<file path="config.mk">
export PLATFORM = asap7
export DESIGN_NAME = candidate_sampler_flat
export DESIGN_NICKNAME = d
export VERILOG_FILES = /design/src/rtl/candidate_sampler_pkg.sv /design/src/rtl/candidate_sampler_if.sv /design/src/rtl/sampler_fifo.sv /design/src/rtl/candidate_sampler.sv /design/src/flat_wrapper.sv
export SDC_FILE = /design/constraint.sdc
export NUM_CORES = 1
export LEC_CHECK = 0
export BUFFER_PORTS_ARGS = -buffer_cell BUFx4_ASAP7_75t_R
export CAP_MARGIN = 20
export CORE_UTILIZATION = 25
export CORNER = BC
export CTS_CLUSTER_SIZE = 8
export DETAILED_ROUTE_END_ITERATION = 8
export PLACE_DENSITY = 0.47
export SLEW_MARGIN = 20
export SYNTH_ARGS = -nofsm -noshare
export SYNTH_HDL_FRONTEND = slang
export SYNTH_SLANG_ARGS = --single-unit
</file>
<file path="constraint.sdc">
# times in ps, capacitances in fF
create_clock -name clk -period 750 [get_ports clk]
set_input_delay 225 -clock clk [delete_from_list [all_inputs] [get_ports clk]]
set_output_delay 225 -clock clk [all_outputs]
set_load 1 [all_outputs]
</file>
<file path="src/rtl/candidate_sampler_pkg.sv">
// candidate_sampler_pkg
// Shared types and constants for the candidate sampler stages:
//   - sampler_state_e : run FSM states
//   - CNT_W           : width of the run counters (attempts, tries, accepted)
//   - TAPS_W*         : Galois right-shift LFSR tap masks per supported width
//   - lfsr_taps()     : tap mask lookup for a given LFSR width
//   - lfsr_width_ok() : legality check for the LFSR width parameter
package candidate_sampler_pkg;

    localparam int unsigned CNT_W = 16;

    typedef enum logic [2:0] {
        IDLE  = 3'd0,
        GEN   = 3'd1,
        CHECK = 3'd2,
        DONE  = 3'd3,
        FAIL  = 3'd4
    } sampler_state_e;

    localparam logic [63:0] TAPS_W16 = 64'h0000_0000_0000_B400;
    localparam logic [63:0] TAPS_W32 = 64'h0000_0000_8020_0003;
    localparam logic [63:0] TAPS_W64 = 64'hD800_0000_0000_0000;

    // Tap mask for the requested width; unsupported widths yield zero and are
    // rejected at elaboration by the sampler itself.
    function automatic logic [63:0] lfsr_taps(input int unsigned width);
        logic [63:0] taps;
        case (width)
            32'd16:  taps = TAPS_W16;
            32'd32:  taps = TAPS_W32;
            32'd64:  taps = TAPS_W64;
            default: taps = 64'h0000_0000_0000_0000;
        endcase
        return taps;
    endfunction

    function automatic logic lfsr_width_ok(input int unsigned width);
        return (width == 32'd16) || (width == 32'd32) || (width == 32'd64);
    endfunction

endpackage

</file>
<file path="src/rtl/candidate_sampler_if.sv">
// candidate_sampler_if
// Valid/ready sample stream carrying accepted candidates.
//   sample_data  : FIFO head (W bits)
//   sample_valid : FIFO non-empty
//   sample_ready : consumer accepts the head this cycle
// master = producing sampler, slave = consumer.
interface candidate_sampler_if #(
    parameter int unsigned W = 32
) ();
    logic [W-1:0] sample_data;
    logic         sample_valid;
    logic         sample_ready;

    modport master (
        output sample_data,
        output sample_valid,
        input  sample_ready
    );

    modport slave (
        input  sample_data,
        input  sample_valid,
        output sample_ready
    );
endinterface

</file>
<file path="src/rtl/sampler_fifo.sv">
// sampler_fifo
// Small synchronous FIFO shared by the sampler stages.
//   clk, rst_n : clock, asynchronous active-low reset (empties the FIFO)
//   push       : write push_data; honoured when not full, or when full and a
//                pop happens in the same cycle (count unchanged)
//   pop        : drop the head; ignored when empty
//   full/empty : occupancy flags
//   head       : oldest entry
// DEPTH must be a power of two and at least 2 so the pointers wrap naturally.
module sampler_fifo #(
    parameter int unsigned WIDTH = 32,
    parameter int unsigned DEPTH = 4
) (
    input  logic             clk,
    input  logic             rst_n,
    input  logic             push,
    input  logic [WIDTH-1:0] push_data,
    input  logic             pop,
    output logic             full,
    output logic             empty,
    output logic [WIDTH-1:0] head
);

    localparam int unsigned    AW       = $clog2(DEPTH);
    localparam logic [AW:0]    FULL_CNT = (AW+1)'(DEPTH);

    if ((DEPTH < 2) || ((DEPTH & (DEPTH - 1)) != 0)) begin : g_bad_depth
        $error("sampler_fifo: DEPTH must be a power of two and at least 2");
    end

    logic [WIDTH-1:0] mem_r [DEPTH];
    logic [AW-1:0]    wr_ptr_r;
    logic [AW-1:0]    rd_ptr_r;
    logic [AW:0]      count_r;
    logic             full_s;
    logic             empty_s;
    logic             do_push_s;
    logic             do_pop_s;

    assign full_s  = (count_r == FULL_CNT);
    assign empty_s = (count_r == {(AW+1){1'b0}});
    assign full    = full_s;
    assign empty   = empty_s;
    assign head    = mem_r[rd_ptr_r];

    // Qualify requests: pop needs data; push may use the slot freed by a pop.
    always_comb begin
        do_pop_s  = pop && !empty_s;
        do_push_s = push && (!full_s || do_pop_s);
    end

    // Storage, pointers and occupancy.
    always_ff @(posedge clk or negedge rst_n) begin
        if (!rst_n) begin
            wr_ptr_r <= {AW{1'b0}};
            rd_ptr_r <= {AW{1'b0}};
            count_r  <= {(AW+1){1'b0}};
            for (int i = 0; i < DEPTH; i++) begin
                mem_r[i] <= {WIDTH{1'b0}};
            end
        end else begin
            if (do_push_s) begin
                mem_r[wr_ptr_r] <= push_data;
                wr_ptr_r        <= wr_ptr_r + AW'(1);
            end
            if (do_pop_s) begin
                rd_ptr_r <= rd_ptr_r + AW'(1);
            end
            case ({do_push_s, do_pop_s})
                2'b10:   count_r <= count_r + (AW+1)'(1);
                2'b01:   count_r <= count_r - (AW+1)'(1);
                default: count_r <= count_r;
            endcase
        end
    end

endmodule

</file>
<file path="src/rtl/candidate_sampler.sv">
// candidate_sampler
// Rejection sampler in front of a generated constraint checker. A Galois LFSR
// proposes candidates on `cand`; the checker answers combinationally on `sat`.
// Accepted candidates are queued and streamed out until num_samples have been
// accepted (done) or MAX_TRIES consecutive rejections occur (fail).
//   clk, rst_n   : clock, asynchronous active-low reset (aborts run, flushes FIFO)
//   start        : begin a run (honoured in IDLE, DONE or FAIL)
//   num_samples  : samples to accept, captured on start
//   cand / sat   : candidate to checker / checker verdict
//   smp          : sample stream (master side of candidate_sampler_if)
//   busy         : run in progress (GEN or CHECK)
//   done / fail  : run result, held until the next start
//   attempts     : candidates checked this run, saturating
// Optional: define CANDIDATE_SAMPLER_DEDUP_EN to reject a satisfied candidate
// equal to the previously accepted one.
module candidate_sampler
    import candidate_sampler_pkg::*;
#(
    parameter int unsigned LFSR_W     = 32,
    parameter logic [63:0] SEED       = 64'h0000_0000_0000_0001,
    parameter int unsigned MAX_TRIES  = 1024,
    parameter int unsigned FIFO_DEPTH = 4
) (
    input  logic                clk,
    input  logic                rst_n,
    input  logic                start,
    input  logic [CNT_W-1:0]    num_samples,
    output logic [LFSR_W-1:0]   cand,
    input  logic                sat,
    candidate_sampler_if.master smp,
    output logic                busy,
    output logic                done,
    output logic                fail,
    output logic [CNT_W-1:0]    attempts
);

    localparam logic [63:0]       TAPS_ALL   = lfsr_taps(LFSR_W);
    localparam logic [LFSR_W-1:0] TAPS       = TAPS_ALL[LFSR_W-1:0];
    localparam logic [LFSR_W-1:0] SEED_TRUNC = SEED[LFSR_W-1:0];
    // An all-zero LFSR would lock up, so a zero seed is replaced by 1.
    localparam logic [LFSR_W-1:0] SEED_EFF   = (SEED_TRUNC == {LFSR_W{1'b0}}) ?
                                               {{(LFSR_W-1){1'b0}}, 1'b1} : SEED_TRUNC;
    localparam logic [CNT_W-1:0]  MAX_TRIES_C = CNT_W'(MAX_TRIES);

    if (!lfsr_width_ok(LFSR_W)) begin : g_bad_lfsr_w
        $error("candidate_sampler: LFSR_W must be 16, 32 or 64");
    end
    if ((MAX_TRIES < 1) || (MAX_TRIES > 65535)) begin : g_bad_max_tries
        $error("candidate_sampler: MAX_TRIES must be in 1..65535");
    end

    sampler_state_e    state_r, state_nx;
    logic [LFSR_W-1:0] lfsr_r, lfsr_nx;
    logic [LFSR_W-1:0] lfsr_step_s;
    logic [LFSR_W-1:0] cand_r, cand_nx;
    logic [CNT_W-1:0]  attempts_r, attempts_nx;
    logic [CNT_W-1:0]  accepted_r, accepted_nx;
    logic [CNT_W-1:0]  tries_r, tries_nx;
    logic [CNT_W-1:0]  target_r, target_nx;
    logic [CNT_W-1:0]  accepted_inc_s;
    logic [CNT_W-1:0]  tries_inc_s;
    logic              stall_r, stall_nx;
    logic              busy_r, done_r, fail_r;
    logic              push_s;
    logic              pop_s;
    logic              run_start_s;
    logic              dup_s;
    logic              fifo_full_s;
    logic              fifo_empty_s;
    logic              fifo_can_push_s;
    logic [LFSR_W-1:0] fifo_head_s;

    assign lfsr_step_s     = (lfsr_r >> 1) ^ (lfsr_r[0] ? TAPS : {LFSR_W{1'b0}});
    assign accepted_inc_s  = accepted_r + CNT_W'(1);
    assign tries_inc_s     = tries_r + CNT_W'(1);
    assign pop_s           = !fifo_empty_s && smp.sample_ready;
    // A full FIFO still takes a push when its head leaves in the same cycle.
    assign fifo_can_push_s = !fifo_full_s || pop_s;

    assign cand             = cand_r;
    assign busy             = busy_r;
    assign done             = done_r;
    assign fail             = fail_r;
    assign attempts         = attempts_r;
    assign smp.sample_data  = fifo_head_s;
    assign smp.sample_valid = !fifo_empty_s;

`ifdef CANDIDATE_SAMPLER_DEDUP_EN
    logic              dedup_valid_r;
    logic [LFSR_W-1:0] dedup_last_r;

    // Remember the most recently accepted candidate of the current run.
    always_ff @(posedge clk or negedge rst_n) begin
        if (!rst_n) begin
            dedup_valid_r <= 1'b0;
            dedup_last_r  <= {LFSR_W{1'b0}};
        end else if (run_start_s) begin
            dedup_valid_r <= 1'b0;
        end else if (push_s) begin
            dedup_valid_r <= 1'b1;
            dedup_last_r  <= cand_r;
        end
    end

    assign dup_s = dedup_valid_r && (cand_r == dedup_last_r);
`else
    assign dup_s = 1'b0;
`endif

    // Next-state and datapath decisions of the run FSM.
    always_comb begin
        state_nx    = state_r;
        lfsr_nx     = lfsr_r;
        cand_nx     = cand_r;
        attempts_nx = attempts_r;
        accepted_nx = accepted_r;
        tries_nx    = tries_r;
        target_nx   = target_r;
        stall_nx    = 1'b0;
        push_s      = 1'b0;
        run_start_s = 1'b0;
        case (state_r)
            IDLE, DONE, FAIL: begin
                if (start) begin
                    run_start_s = 1'b1;
                    target_nx   = num_samples;
                    attempts_nx = {CNT_W{1'b0}};
                    accepted_nx = {CNT_W{1'b0}};
                    tries_nx    = {CNT_W{1'b0}};
                    if (num_samples == {CNT_W{1'b0}}) begin
                        state_nx = DONE;
                    end else begin
                        state_nx = GEN;
                    end
                end else begin
                    state_nx = state_r;
                end
            end
            GEN: begin
                lfsr_nx  = lfsr_step_s;
                cand_nx  = lfsr_step_s;
                state_nx = CHECK;
            end
            CHECK: begin
                // Count each candidate once, not once per stalled cycle.
                if (!stall_r && (attempts_r != {CNT_W{1'b1}})) begin
                    attempts_nx = attempts_r + CNT_W'(1);
                end else begin
                    attempts_nx = attempts_r;
                end
                if (sat && !dup_s) begin
                    if (fifo_can_push_s) begin
                        push_s      = 1'b1;
                        accepted_nx = accepted_inc_s;
                        tries_nx    = {CNT_W{1'b0}};
                        if (accepted_inc_s == target_r) begin
                            state_nx = DONE;
                        end else begin
                            state_nx = GEN;
                        end
                    end else begin
                        stall_nx = 1'b1;
                        state_nx = CHECK;
                    end
                end else begin
                    tries_nx = tries_inc_s;
                    if (tries_inc_s == MAX_TRIES_C) begin
                        state_nx = FAIL;
                    end else begin
                        state_nx = GEN;
                    end
                end
            end
            default: begin
                state_nx = IDLE;
            end
        endcase
    end

    // FSM state, LFSR, counters and registered status outputs.
    always_ff @(posedge clk or negedge rst_n) begin
        if (!rst_n) begin
            state_r    <= IDLE;
            lfsr_r     <= SEED_EFF;
            cand_r     <= {LFSR_W{1'b0}};
            attempts_r <= {CNT_W{1'b0}};
            accepted_r <= {CNT_W{1'b0}};
            tries_r    <= {CNT_W{1'b0}};
            target_r   <= {CNT_W{1'b0}};
            stall_r    <= 1'b0;
            busy_r     <= 1'b0;
            done_r     <= 1'b0;
            fail_r     <= 1'b0;
        end else begin
            state_r    <= state_nx;
            lfsr_r     <= lfsr_nx;
            cand_r     <= cand_nx;
            attempts_r <= attempts_nx;
            accepted_r <= accepted_nx;
            tries_r    <= tries_nx;
            target_r   <= target_nx;
            stall_r    <= stall_nx;
            busy_r     <= (state_nx == GEN) || (state_nx == CHECK);
            done_r     <= (state_nx == DONE);
            fail_r     <= (state_nx == FAIL);
        end
    end

    sampler_fifo #(
        .WIDTH (LFSR_W),
        .DEPTH (FIFO_DEPTH)
    ) u_fifo (
        .clk       (clk),
        .rst_n     (rst_n),
        .push      (push_s),
        .push_data (cand_r),
        .pop       (pop_s),
        .full      (fifo_full_s),
        .empty     (fifo_empty_s),
        .head      (fifo_head_s)
    );

endmodule

</file>
<file path="src/flat_wrapper.sv">
// flat-port wrapper written by rule: the top's interface ports become plain ports
module candidate_sampler_flat import candidate_sampler_pkg::*;
#(
    parameter int unsigned LFSR_W     = 32,
    parameter logic [63:0] SEED       = 64'h0000_0000_0000_0001,
    parameter int unsigned MAX_TRIES  = 1024,
    parameter int unsigned FIFO_DEPTH = 4
)
  (clk, rst_n, start, num_samples, cand, sat, busy, done, fail, attempts, smp_sample_data, smp_sample_valid, smp_sample_ready);
  candidate_sampler_if #(.W((32))) smp_i ();
  input  logic clk;
  input  logic rst_n;
  input  logic start;
  input  logic [CNT_W-1:0] num_samples;
  output logic [LFSR_W-1:0] cand;
  input  logic sat;
  output logic busy;
  output logic done;
  output logic fail;
  output logic [CNT_W-1:0] attempts;
  output wire logic [$bits(smp_i.sample_data)-1:0] smp_sample_data;
  output wire logic [$bits(smp_i.sample_valid)-1:0] smp_sample_valid;
  input wire logic [$bits(smp_i.sample_ready)-1:0] smp_sample_ready;
  assign smp_sample_data = smp_i.sample_data;
  assign smp_sample_valid = smp_i.sample_valid;
  assign smp_i.sample_ready = smp_sample_ready;
  candidate_sampler #(.LFSR_W(LFSR_W), .SEED(SEED), .MAX_TRIES(MAX_TRIES), .FIFO_DEPTH(FIFO_DEPTH)) u_core (.clk(clk), .rst_n(rst_n), .start(start), .num_samples(num_samples), .cand(cand), .sat(sat), .smp(smp_i), .busy(busy), .done(done), .fail(fail), .attempts(attempts));
endmodule
</file>
== After elaboration in Yosys (flattened, before gate mapping) ==
Index checks and enable logic that the tools add are counted.
Word-level totals
  output and inout bits: 84
  register bits: 270
  input bits: 21
  logic and storage cells: 101
Cells by class
  equality and inequality tests: 19
  add/sub/neg operators: 7
  reduce and logical (&&, ||, !) cells: 21
  muxes and demuxes: 30
  order comparisons: 3
  bitwise gates (word level): 3
Operators by type and width (count)
  bitwise mux 128 bit: 1
  two-way mux 32 bit: 4
  two-way mux 16 bit: 6
  case mux 16 bit (2 select lines): 3
  binary-select mux 32 bit (select 2 bit): 1
  demux 32 bit (select 2 bit): 1
  adder 16 x 1 -> 16 bit (second input constant): 3
  XOR 31 x 32 -> 32 bit: 1
  equality test 16 x 11 -> 1 bit (second input constant): 1
  equality test 16 bit: 1
  zero test 16 bit: 1
  inequality test 16 bit (second input constant): 1
  equality test 3 x 2 -> 1 bit (second input constant): 4
  equality test 3 bit (second input constant): 3
  two-way mux 3 bit: 3
  case mux 3 bit (3 select lines): 1
  equality test 3 x 1 -> 1 bit (second input constant): 2
  greater-or-equal comparator 3 bit (second input constant): 2
  zero test 3 bit: 2
  two-way mux 1 bit: 6
  two-way mux 2 bit: 3
  inverter 2 -> 3 bit: 2
  case mux 3 bit (2 select lines): 1
  AND reduction 3 bit: 2
  16 further kinds: 28

== Depth between registers and ports, before layout ==
Gate-level depths: netlist (run 1).
  word-level depth: 10
  mapped depth: 9
  gate-level depth less buffers: 6

== Hierarchy ==
From an unflattened synthesis (run 1), not the netlist that was laid out.
Second synthesis, totals
  cells, all modules: 1338
  area total of the unflattened synthesis: 192.369 µm²
By module, submodules not included
  sampler_fifo: area an instance 104.670 µm², seq. area each 51.176 µm², instances 1, cells an instance 723
  candidate_sampler: area an instance 87.699 µm², seq. area each 39.045 µm², instances 1, cells an instance 615

== Worst setup path after synthesis (run 1) ==
OpenSTA, ideal clock, no wires.
  path kind: in2reg
  start point: input port smp_sample_ready
  end point: register u_core.u_fifo.mem_r[100] in the netlist's numbering
  library setup time: 14.7 ps
  slack: 356.0 ps
  buffers on the path: 2
  data required time: 735.3 ps
  stages: 7
  arrival: 379.3 ps
  path through: OR3x1 AND2x2 AND3x1 BUFx2 BUFx2 NAND2x1 OA21x2
Between the ends
  word-level cells in the longest chain between the ends: 6
  elaborated cells between the ends (all ways): 8
  those cells by class: mux (3); reduce/logical (5)
RTL lines
  start, declared: RTL line flat_wrapper.sv:23  | input wire logic [$bits(smp_i.sample_ready)-1:0] smp_sample_ready;
  logical AND 1 bit *: RTL line candidate_sampler.sv:76  | assign pop_s = !fifo_empty_s && smp.sample_ready;
  logical OR 1 bit: RTL line candidate_sampler.sv:78  | assign fifo_can_push_s = !fifo_full_s || pop_s;
  two-way mux 1 bit: RTL line candidate_sampler.sv:152  | if (fifo_can_push_s) begin
  two-way mux 1 bit: RTL line candidate_sampler.sv:151  | if (sat && !dup_s) begin
  two-way mux 1 bit: RTL line candidate_sampler.sv:122  | case (state_r)
  logical AND 1 bit *: RTL line sampler_fifo.sv:49  | do_push_s = push && (!full_s || do_pop_s);
  end signal, assigned by index: RTL line sampler_fifo.sv:59  | mem_r[i] <= {WIDTH{1'b0}};
  end signal, assigned by index: RTL line sampler_fifo.sv:63  | mem_r[wr_ptr_r] <= push_data;
  end, declared: RTL line sampler_fifo.sv:31  | logic [WIDTH-1:0] mem_r [DEPTH];
Mark *: on every way between the ends. The rest lies on a longest branch, timed or not.
A chain may end at the register's enable or synchronous reset.

== Worst setup path after layout (run 1) ==
  start point: register u_core.u_fifo.rd_ptr_r[0]
  end point: output port smp_sample_data[0]
Between the ends
  word-level cells in the longest chain between the ends: 4
RTL lines
  start, declared: RTL line sampler_fifo.sv:33  | logic [AW-1:0] rd_ptr_r;
  start signal, assigned: RTL line sampler_fifo.sv:56  | rd_ptr_r <= {AW{1'b0}};
  start signal, assigned: RTL line sampler_fifo.sv:67  | rd_ptr_r <= rd_ptr_r + AW'(1);
  inverter 2 -> 3 bit (implied by the code): RTL line sampler_fifo.sv:44  | assign head = mem_r[rd_ptr_r];
  binary-select mux 32 bit (select 2 bit): RTL line sampler_fifo.sv:44
  two-way mux 32 bit (implied by the code) (2 in series): RTL line sampler_fifo.sv:44
  end, declared: RTL line flat_wrapper.sv:21  | output wire logic [$bits(smp_i.sample_data)-1:0] smp_sample_data;
No other way between the ends. The select of a mux whose other input is x is not followed.

==> results, run 1 <==
- At the end of the flow the core is filled with cells to 29.9%.
- On the final layout, the worst clock skew is ~7 ps.
- The flow ran to the end, and the final reports show no timing, DRC or antenna violations.
- The total area inside the core boundary comes to 735 sq um.
- The critical path is of the flop to output pin type.
- Compared with the post-synthesis result, the final layout area differs by 18.1%.
- The number of maximum-capacitance violations is 0.
- In this run the mean area of a mapped cell was ~0.14 sq um.
- STA classifies the critical path startpoint as a flop.
- The dominant register cell in the synthesized netlist is DFFASRHQNx1_ASAP7_75t_R.
- The H-tree was split into 2 levels.
- By area the synthesized netlist is led by DFFASRHQNx1_ASAP7_75t_R 49%, NAND2x1_ASAP7_75t_R 10%, OA21x2_ASAP7_75t_R 9.8%.
- At the worst endpoint, the required time is approximately 530 ps.
- In this run the count of I/O pins placed on the die edge is approximately 110.
- The total iterations of the first detailed-routing run is 4.
- The synthesized flop and latch total is between 200 and 250.
- The post-synthesis instance area is about 190 sq um.
- The switching power share of the total is 33.6%.
- Headroom to the max-slew limit came out at between 20% and 30%.
- Dividing the detail-routed wire length by the instance count gives around 2.2 um.
- The clock latency reported for the late side of the worst-skew pair is just under 70 ps.
- The height of the chip is a little under 30 um.
- The critical path goes through BUFx3, NAND2x1, OA211x2, AO21x1, BUFx4.
- Routed signal wires occupy layers up through M5.
- The floorplan step defined a die boundary enclosing approximately 860 sq um.
- STA classifies the critical path endpoint as an output pin.
- The share of post-route cells with drive strength above 1 is between 20% and 30%.
- The share of the synthesized area in the top cell type is about half.
- The via count is approximately 12000.
- The effective utilization at floorplan is between 20 and 30%.
- The critical path arrival is roughly 340 ps.
- The number of hold violations in the final report came to 0.
- The count of hold-fix buffers inserted at cts is 0.
- After technology mapping, the gate count stands at 1308.
- The routed design uses about 250 um of M4 wire.
- For this run, the number of Yosys warnings is 1.
- The maximum fanout along the worst path is 36.
- Post-CTS timing repair inserted 0 buffers for setup.
- Entering global routing, the biggest net connects 67 pins.
- The net count of the finished layout is approximately 1600.
- The detailed router's first-iteration violation count is about 260.
- After detailed routing, the total wire length is roughly 4000 um.
- The via density per instance is approximately 6.6.
- The fraction of the yosys area taken by sequential cells is approximately half.
- In the detailed route, the total length drawn on M3 is slightly below 2000 um.
- The actual transition at the worst max-transition pin is between 200 and 250 ps.
- The CTS tree is built.
- After global routing the overflow that remains totals 0.
- In this run, flip-flops and latches consume between 30% and 40% of the power.
- The post-cts resize count is 0.
- The number of global-route vias before repair is approximately 11000.
- The largest individual stage delay along the critical path comes from the cell DFFASRHQNx1_ASAP7_75t_R.
- The largest total area in the synthesized netlist belongs to DFFASRHQNx1_ASAP7_75t_R.
- The combinational power share is 43.2%.
- In the post-route analysis, the smallest setup slack over all paths is around 190 ps.
- Setup violations remaining at the end of the flow were counted as 0.
- The clock-pin slew reported for the worst setup and hold paths after clock tree synthesis is 8 ps.
- The pre-CTS worst setup slack is between 200 and 250 ps.
- The maximum operating frequency is around 1800 MHz.
- In the synthesized netlist the async set-or-reset flop fraction comes to 100%.
- The number of remaining DRC errors is 0.
- The wire length of the first global-routing pass is approximately 6300 um.
- The setup total negative slack is 0 ps.
- The internal power contribution is 0.00180 W.
- The portion of the clock cycle consumed by the worst path in the final layout is between 70% and 80%.
- The analysis attributes to net switching a power of 0.000909 W.
- The deepest clock path buffer count is 3.
- In this run, the clock network consumes 23.5% of the power.
- The power per cell area is 12300 mW/mm^2.
- Leaving out fill and tap cells, the most frequent cells in the layout are 238 x DFFASRHQNx1_ASAP7_75t_R, 238 x TIEHIx1_ASAP7_75t_R, 219 x NAND2x1_ASAP7_75t_R.
- The power after layout is roughly 0.0027 W.
- The max-slew violation count came to 0.
- The die is about 29 um wide.
- The site row count is 100.
- Across the VDD grid, the largest voltage drop is 0.00409 V.
- The wire length the detailed router placed on M2 is 1730 um.
- The netlist uses 35 different library cells.
- The post-DP HPWL is between 2000 and 3000 um.
- The type of the tightest min-delay check is flop to flop.
- For this design, the sink count on the clock tree is 238.
- The number of buffers created by CTS is 35.
- The worst path needs between 500 and 600 ps of the cycle, external delays included.
- The cell sitting at the root of the clock tree is a BUFx8_ASAP7_75t_R.
- Once detail routing completed, the nets flagged for antenna violations numbered 0.
- On the worst path, the slowest cell contributes a delay of between 100 and 150 ps.
- Buffers placed on the I/O ports in this run total about 100.
- The standby leakage power is approximately 120 nW.
- 0 antenna diodes ended up in the layout.
- Setup repair after global routing left no endpoint under its margin.
- The placer congestion estimate is between 0.5 and 0.6.
- The overall track demand over capacity in global routing is 5.71%.
==> state kept, by name, summed over array words and instances (netlist names), 2 cells and up <==
| register | count |
|---|---|
| u_core.cand | 32 |
| u_core.tries_r | 16 |
| u_core.u_fifo.mem_r | 128 |
| u_core.accepted_r | 16 |
| u_core.attempts | 16 |
| u_core.u_fifo.count_r | 3 |
| u_core.target_r | 16 |
| u_core.state_r | 2 |
| u_core.u_fifo.rd_ptr_r | 2 |
| u_core.u_fifo.wr_ptr_r | 2 |
==> Yosys cell counts, types with 2 or more instances <==
master,n
AO32x1_ASAP7_75t_R,8
DFFASRHQNx1_ASAP7_75t_R,238
OAI21x1_ASAP7_75t_R,21
BUFx2_ASAP7_75t_R,113
AND3x1_ASAP7_75t_R,20
INVx1_ASAP7_75t_R,143
AND2x2_ASAP7_75t_R,23
BUFx6f_ASAP7_75t_R,4
OR2x2_ASAP7_75t_R,12
NAND2x1_ASAP7_75t_R,219
AOI21x1_ASAP7_75t_R,4
XNOR2x2_ASAP7_75t_R,28
AND4x1_ASAP7_75t_R,6
XOR2x2_ASAP7_75t_R,9
AO21x1_ASAP7_75t_R,100
OA21x2_ASAP7_75t_R,178
AND5x1_ASAP7_75t_R,3
OR4x1_ASAP7_75t_R,16
AOI22x1_ASAP7_75t_R,2
OR3x1_ASAP7_75t_R,27
AO221x1_ASAP7_75t_R,4
OR5x1_ASAP7_75t_R,11
NOR2x1_ASAP7_75t_R,62
NOR3x1_ASAP7_75t_R,4
OA211x2_ASAP7_75t_R,40
OAI22x1_ASAP7_75t_R,4
==> power groups by stage <==
stage	Sequential (W)	Combinational, W	Clock, W
after floorplan	0.000862	0.000963	0
after global placement	0.000911	0.00117	0
after detailed placement	0.000910	0.00117	0
after CTS	0.000904	0.00118	0.000646
after global routing	0.000916	0.00124	0.000665
final	0.000902	0.00117	0.000635
==> final timing paths <==
path	slack [ps]	cells after the start	endpoint	start
min	42	1	u_core.tries_r[5]	u_core.tries_r[5]
max reg2reg	391	6	u_core.u_fifo.mem_r[104]	u_core.state_r[1]
min in group asynchronous	171	1	u_core.target_r[1]	rst_n
max	190	5	smp_sample_data[0]	u_core.u_fifo.rd_ptr_r[0]
max in group asynchronous	438	2	u_core.lfsr_r[0]	rst_n
min reg2reg	42	1	u_core.tries_r[5]	u_core.tries_r[5]
==> final cells by class <==
| type | count | area [sq um] |
|---|---|---|
| fill | 3453 | 515 |
| clock buffer | 37 | 11.0 |
| inverter | 143 | 6.25 |
| tie | 238 | 10.4 |
| sequential | 238 | 90.2 |
| timing repair buffer | 120 | 13.3 |
| multi-input combinational | 808 | 80.5 |
| tap | 251 | 7.32 |
| clock inverter | 2 | 0.525 |
==> layer usage <==
| layer | vias to the layer above | global-route usage, % |
|---|---|---|
| M1 | 4555 | - |
| M2 | 7054 | 13.6 |
| M3 | 479 | 11.4 |
| M4 | 110 | 1.48 |
| M5 | 0 | 1.45 |
| M6 | 0 | 0 |
| M7 | - | 0 |
==> critical path: cells and delay by family, from the launching register on <==
family | cells | cell delay (ps)
simple gates | 1 | 10
compound gates | 2 | 47
flops | 1 | 109
buf+inv | 2 | 75
==> cells by family (layout without fill, tap and decap cells) <==
logic type                Yosys count  after routing  synth area share, %
and+or+nand+nor                   404            404                 19.6
DFF                               238            238                 48.5
buffers and inverters             261            302                 8.16
xor gates and xnor gates           38             38                 3.29
other                               1            238               0.0235
AOI/OAI and AO/OA                 366            366                 20.4
==> stage by stage <==
stage               hold slack [ps]  std cells  area [sq um]
CTS                            40.9       1832           218
global placement               39.7       1793           206
finish                         41.5       1837           219
floorplan                      37.9       1545           196
detailed placement             40.2       1793           206
global route                   43.4       1837           219
No activity file was read; power rests on OpenSTA's default activity.
==> run 2: changes to the inputs <==
- clock period: 750 -> 560 ps (I/O delays scaled with it)
==> results, run 2 (synthesized netlist as in run 1, its figures left out) <==
- Clock-pin slew was measured on the worst setup and hold paths at 8 ps.
- The TritonCTS sink count is around 240.
- Once the floorplan was initialized, standard cells occupied about 25% of the core.
- The number of hold buffers added after CTS was 0.
- The detailed router's first-iteration violation count is between 200 and 250.
- The maximum fanout along the worst path is about 60.
- The number of placed I/O pins is 105.
- The portion of the clock cycle consumed by the worst path in the final layout is about 84%.
- The worst pin sits at a relative slew slack of 48.6%.
- The register with the most flip-flops in the layout has 128 of them.
- The top cell types in the final layout, fill and taps aside, are 238 x DFFASRHQNx1_ASAP7_75t_R, 238 x TIEHIx1_ASAP7_75t_R, 219 x NAND2x1_ASAP7_75t_R.
- After the last flow step, the layout net total stands at between 1500 and 2000.
- Across the VDD grid, the largest voltage drop is about 0.005 V.
- The setup slack on the worst flop-to-flop path is 220 ps.
- The via count is 12100.
- The wire-length estimate of the detail-placed layout is ~2600 um.
- The power after layout is between 0.003 and 0.004 W.
- Summed over all layers, the global routing overflow is 0.
- Data arrives at the worst endpoint at around 300 ps.
- Post-CTS timing repair inserted 0 buffers for setup.
- The actual transition at the worst max-transition pin is about 160 ps.
- The overall track demand over capacity in global routing is under 10%.
- The repair_antennas step left the layout with diodes totalling 0.
- The worst hold endpoint is u_core.tries_r[5].
- The nature of the critical path startpoint is a flop.
- The worst flop-to-flop path endpoint is u_core.u_fifo.mem_r[38].
- The number of buffers created by CTS is 35.
- The number of hold violations in the final report is 0.
- The post-cts resize count is 0.
- The core area is around 730 sq um.
- The number of nets with antenna violations after detailed routing is 0.
- The number of global-route vias before repair is 11200.
- The total number of H-tree levels is 2.
- The area growth from synthesis to layout is 17.9%.
- The worst path in the final design needs a cycle of between 400 and 500 ps, including I/O delays and setup.
- The die is between 20 and 30 um tall.
- The register ranked first by flip-flop count is u_core.u_fifo.mem_r.
- Once routing completed, OpenROAD measured the worst setup slack at just under 90 ps.
- The setup total negative slack is 0 ps.
- The tool flagged a number of max-cap violations equal to 0.
- The worst path required time is 392 ps.
- TritonCTS built the clock tree.
- The worst hold path belongs to the class flop to flop.
- Between clock sinks in the finished design, the worst skew comes to approximately 6.5 ps.
- The setup violation total in the final timing report is 0.
- The max-slew violation count was 0.
- In this run the core area contains 100 standard-cell rows.
- The critical path is of the flop to output pin type.
- Measured in cells, the most critical reg-to-reg path has a length of 7.
- The filler cells instantiated in the layout total roughly 3400.
- In this run the critical register-to-register path is launched from u_core.state_r[1].
- For this run, design rule violations remaining after detail routing come to 0.
- The standby leakage power is 114 nW.
- The floorplan step defined a die boundary enclosing 856 sq um.
- The total wire length after detailed routing is slightly above 4000 um.
- Routability-driven placement finished with a final weighted congestion of about 0.54.
- Prior to clock tree synthesis, the placed netlist has a worst setup slack of around 130 ps.
- The clock latency reported for the late side of the worst-skew pair is between 60 and 70 ps.
- The power per cell area is approximately 16000 mW/mm^2.
- The cell at the root of the clock tree is BUFx8_ASAP7_75t_R.
- Dividing the detail-routed wire length by the instance count gives roughly 2.2 um.
- The port buffer count is 104.
- The deepest clock path buffer count is 3.
- The post-route netlist has approximately 29% of its cells at a drive strength greater than 1.
- The pin count of the biggest net entering global routing is 74.
- Along the worst hold path, the cell count comes to 1.
- The first global-routing pass estimated approximately 6200 um of wire.
- The maximum operating frequency is ~2100 MHz.
- The first TritonRoute pass finished after 4 iterations.
- The source of the worst hold timing path is u_core.tries_r[5].
- In this run the horizontal extent of the chip is around 29 um.
- The worst setup path is captured at an output pin.
- Setup repair after global routing left no endpoint under its margin.
- In the routed layout, each cell is associated on average with a via count of around 6.6.
- The flow ran to the end, and the final reports show no timing, DRC or antenna violations.
## run 2: cell type report
type	instances	area (sq um)	share of cell area, %
tie cells	238	10.4	4.75
well taps	251	7.32	3.34
clock buffers	37	11.0	5.02
flip-flops and latches	238	90.2	41.2
multi-input cells	808	80.5	36.7
inverters	143	6.25	2.86
repair buffers	121	12.8	5.85
clock inverters	2	0.525	0.240
## run 2: worst max-delay path, cell delays in order (launching register included)
cell and delay [ps]:
DFFASRHQNx1_ASAP7_75t_R 83, BUFx6f_ASAP7_75t_R 46, OA211x2_ASAP7_75t_R 42, AO21x1_ASAP7_75t_R 17, BUFx4_ASAP7_75t_R 19
## run 2: worst max-delay path by stage
stage	startpoint	endpoint	slack, ps	cells past startpoint
after floorplan	smp_sample_ready	u_core.u_fifo.mem_r[100]	223	7
after global placement	smp_sample_ready	u_core.u_fifo.mem_r[52]	132	6
after detailed placement	smp_sample_ready	u_core.u_fifo.mem_r[52]	128	6
after CTS	u_core.u_fifo.rd_ptr_r[1]	smp_sample_data[1]	94	4
after global routing	u_core.u_fifo.rd_ptr_r[0]	smp_sample_data[14]	77	4
final	u_core.u_fifo.rd_ptr_r[0]	smp_sample_data[14]	88	4
## run 2: metal layers
layer / global-route usage [%] / wire length, um / vias to the layer above
M7: 0 / 0 / -
M6: 0 / 0 / 0
M5: 1.40 / 115 / 0
M4: 1.65 / 244 / 106
M3: 11.6 / 2030 / 441
M2: 12.9 / 1660 / 7031
M1: - / - / 4557
## run 2: through the flow
step | std cells | utilization, % | cell area [sq um] | hold slack (ps)
after detailed placement | 1798 | 28.2 | 207 | 40.0
after global placement | 1798 | 28.2 | 207 | 40.1
final | 1838 | 29.8 | 219 | 41.2
after floorplan | 1545 | - | 196 | 37.9
after CTS | 1837 | 29.8 | 219 | 40.7
after global routing | 1838 | 29.8 | 219 | 43.2
## run 2: power breakdown
part | switching, W | total (W) | internal, W
clock | 0.000297 | 0.000852 | 0.000555
sequential | 0.000225 | 0.00120 | 0.000976
combinational | 0.000690 | 0.00155 | 0.000858
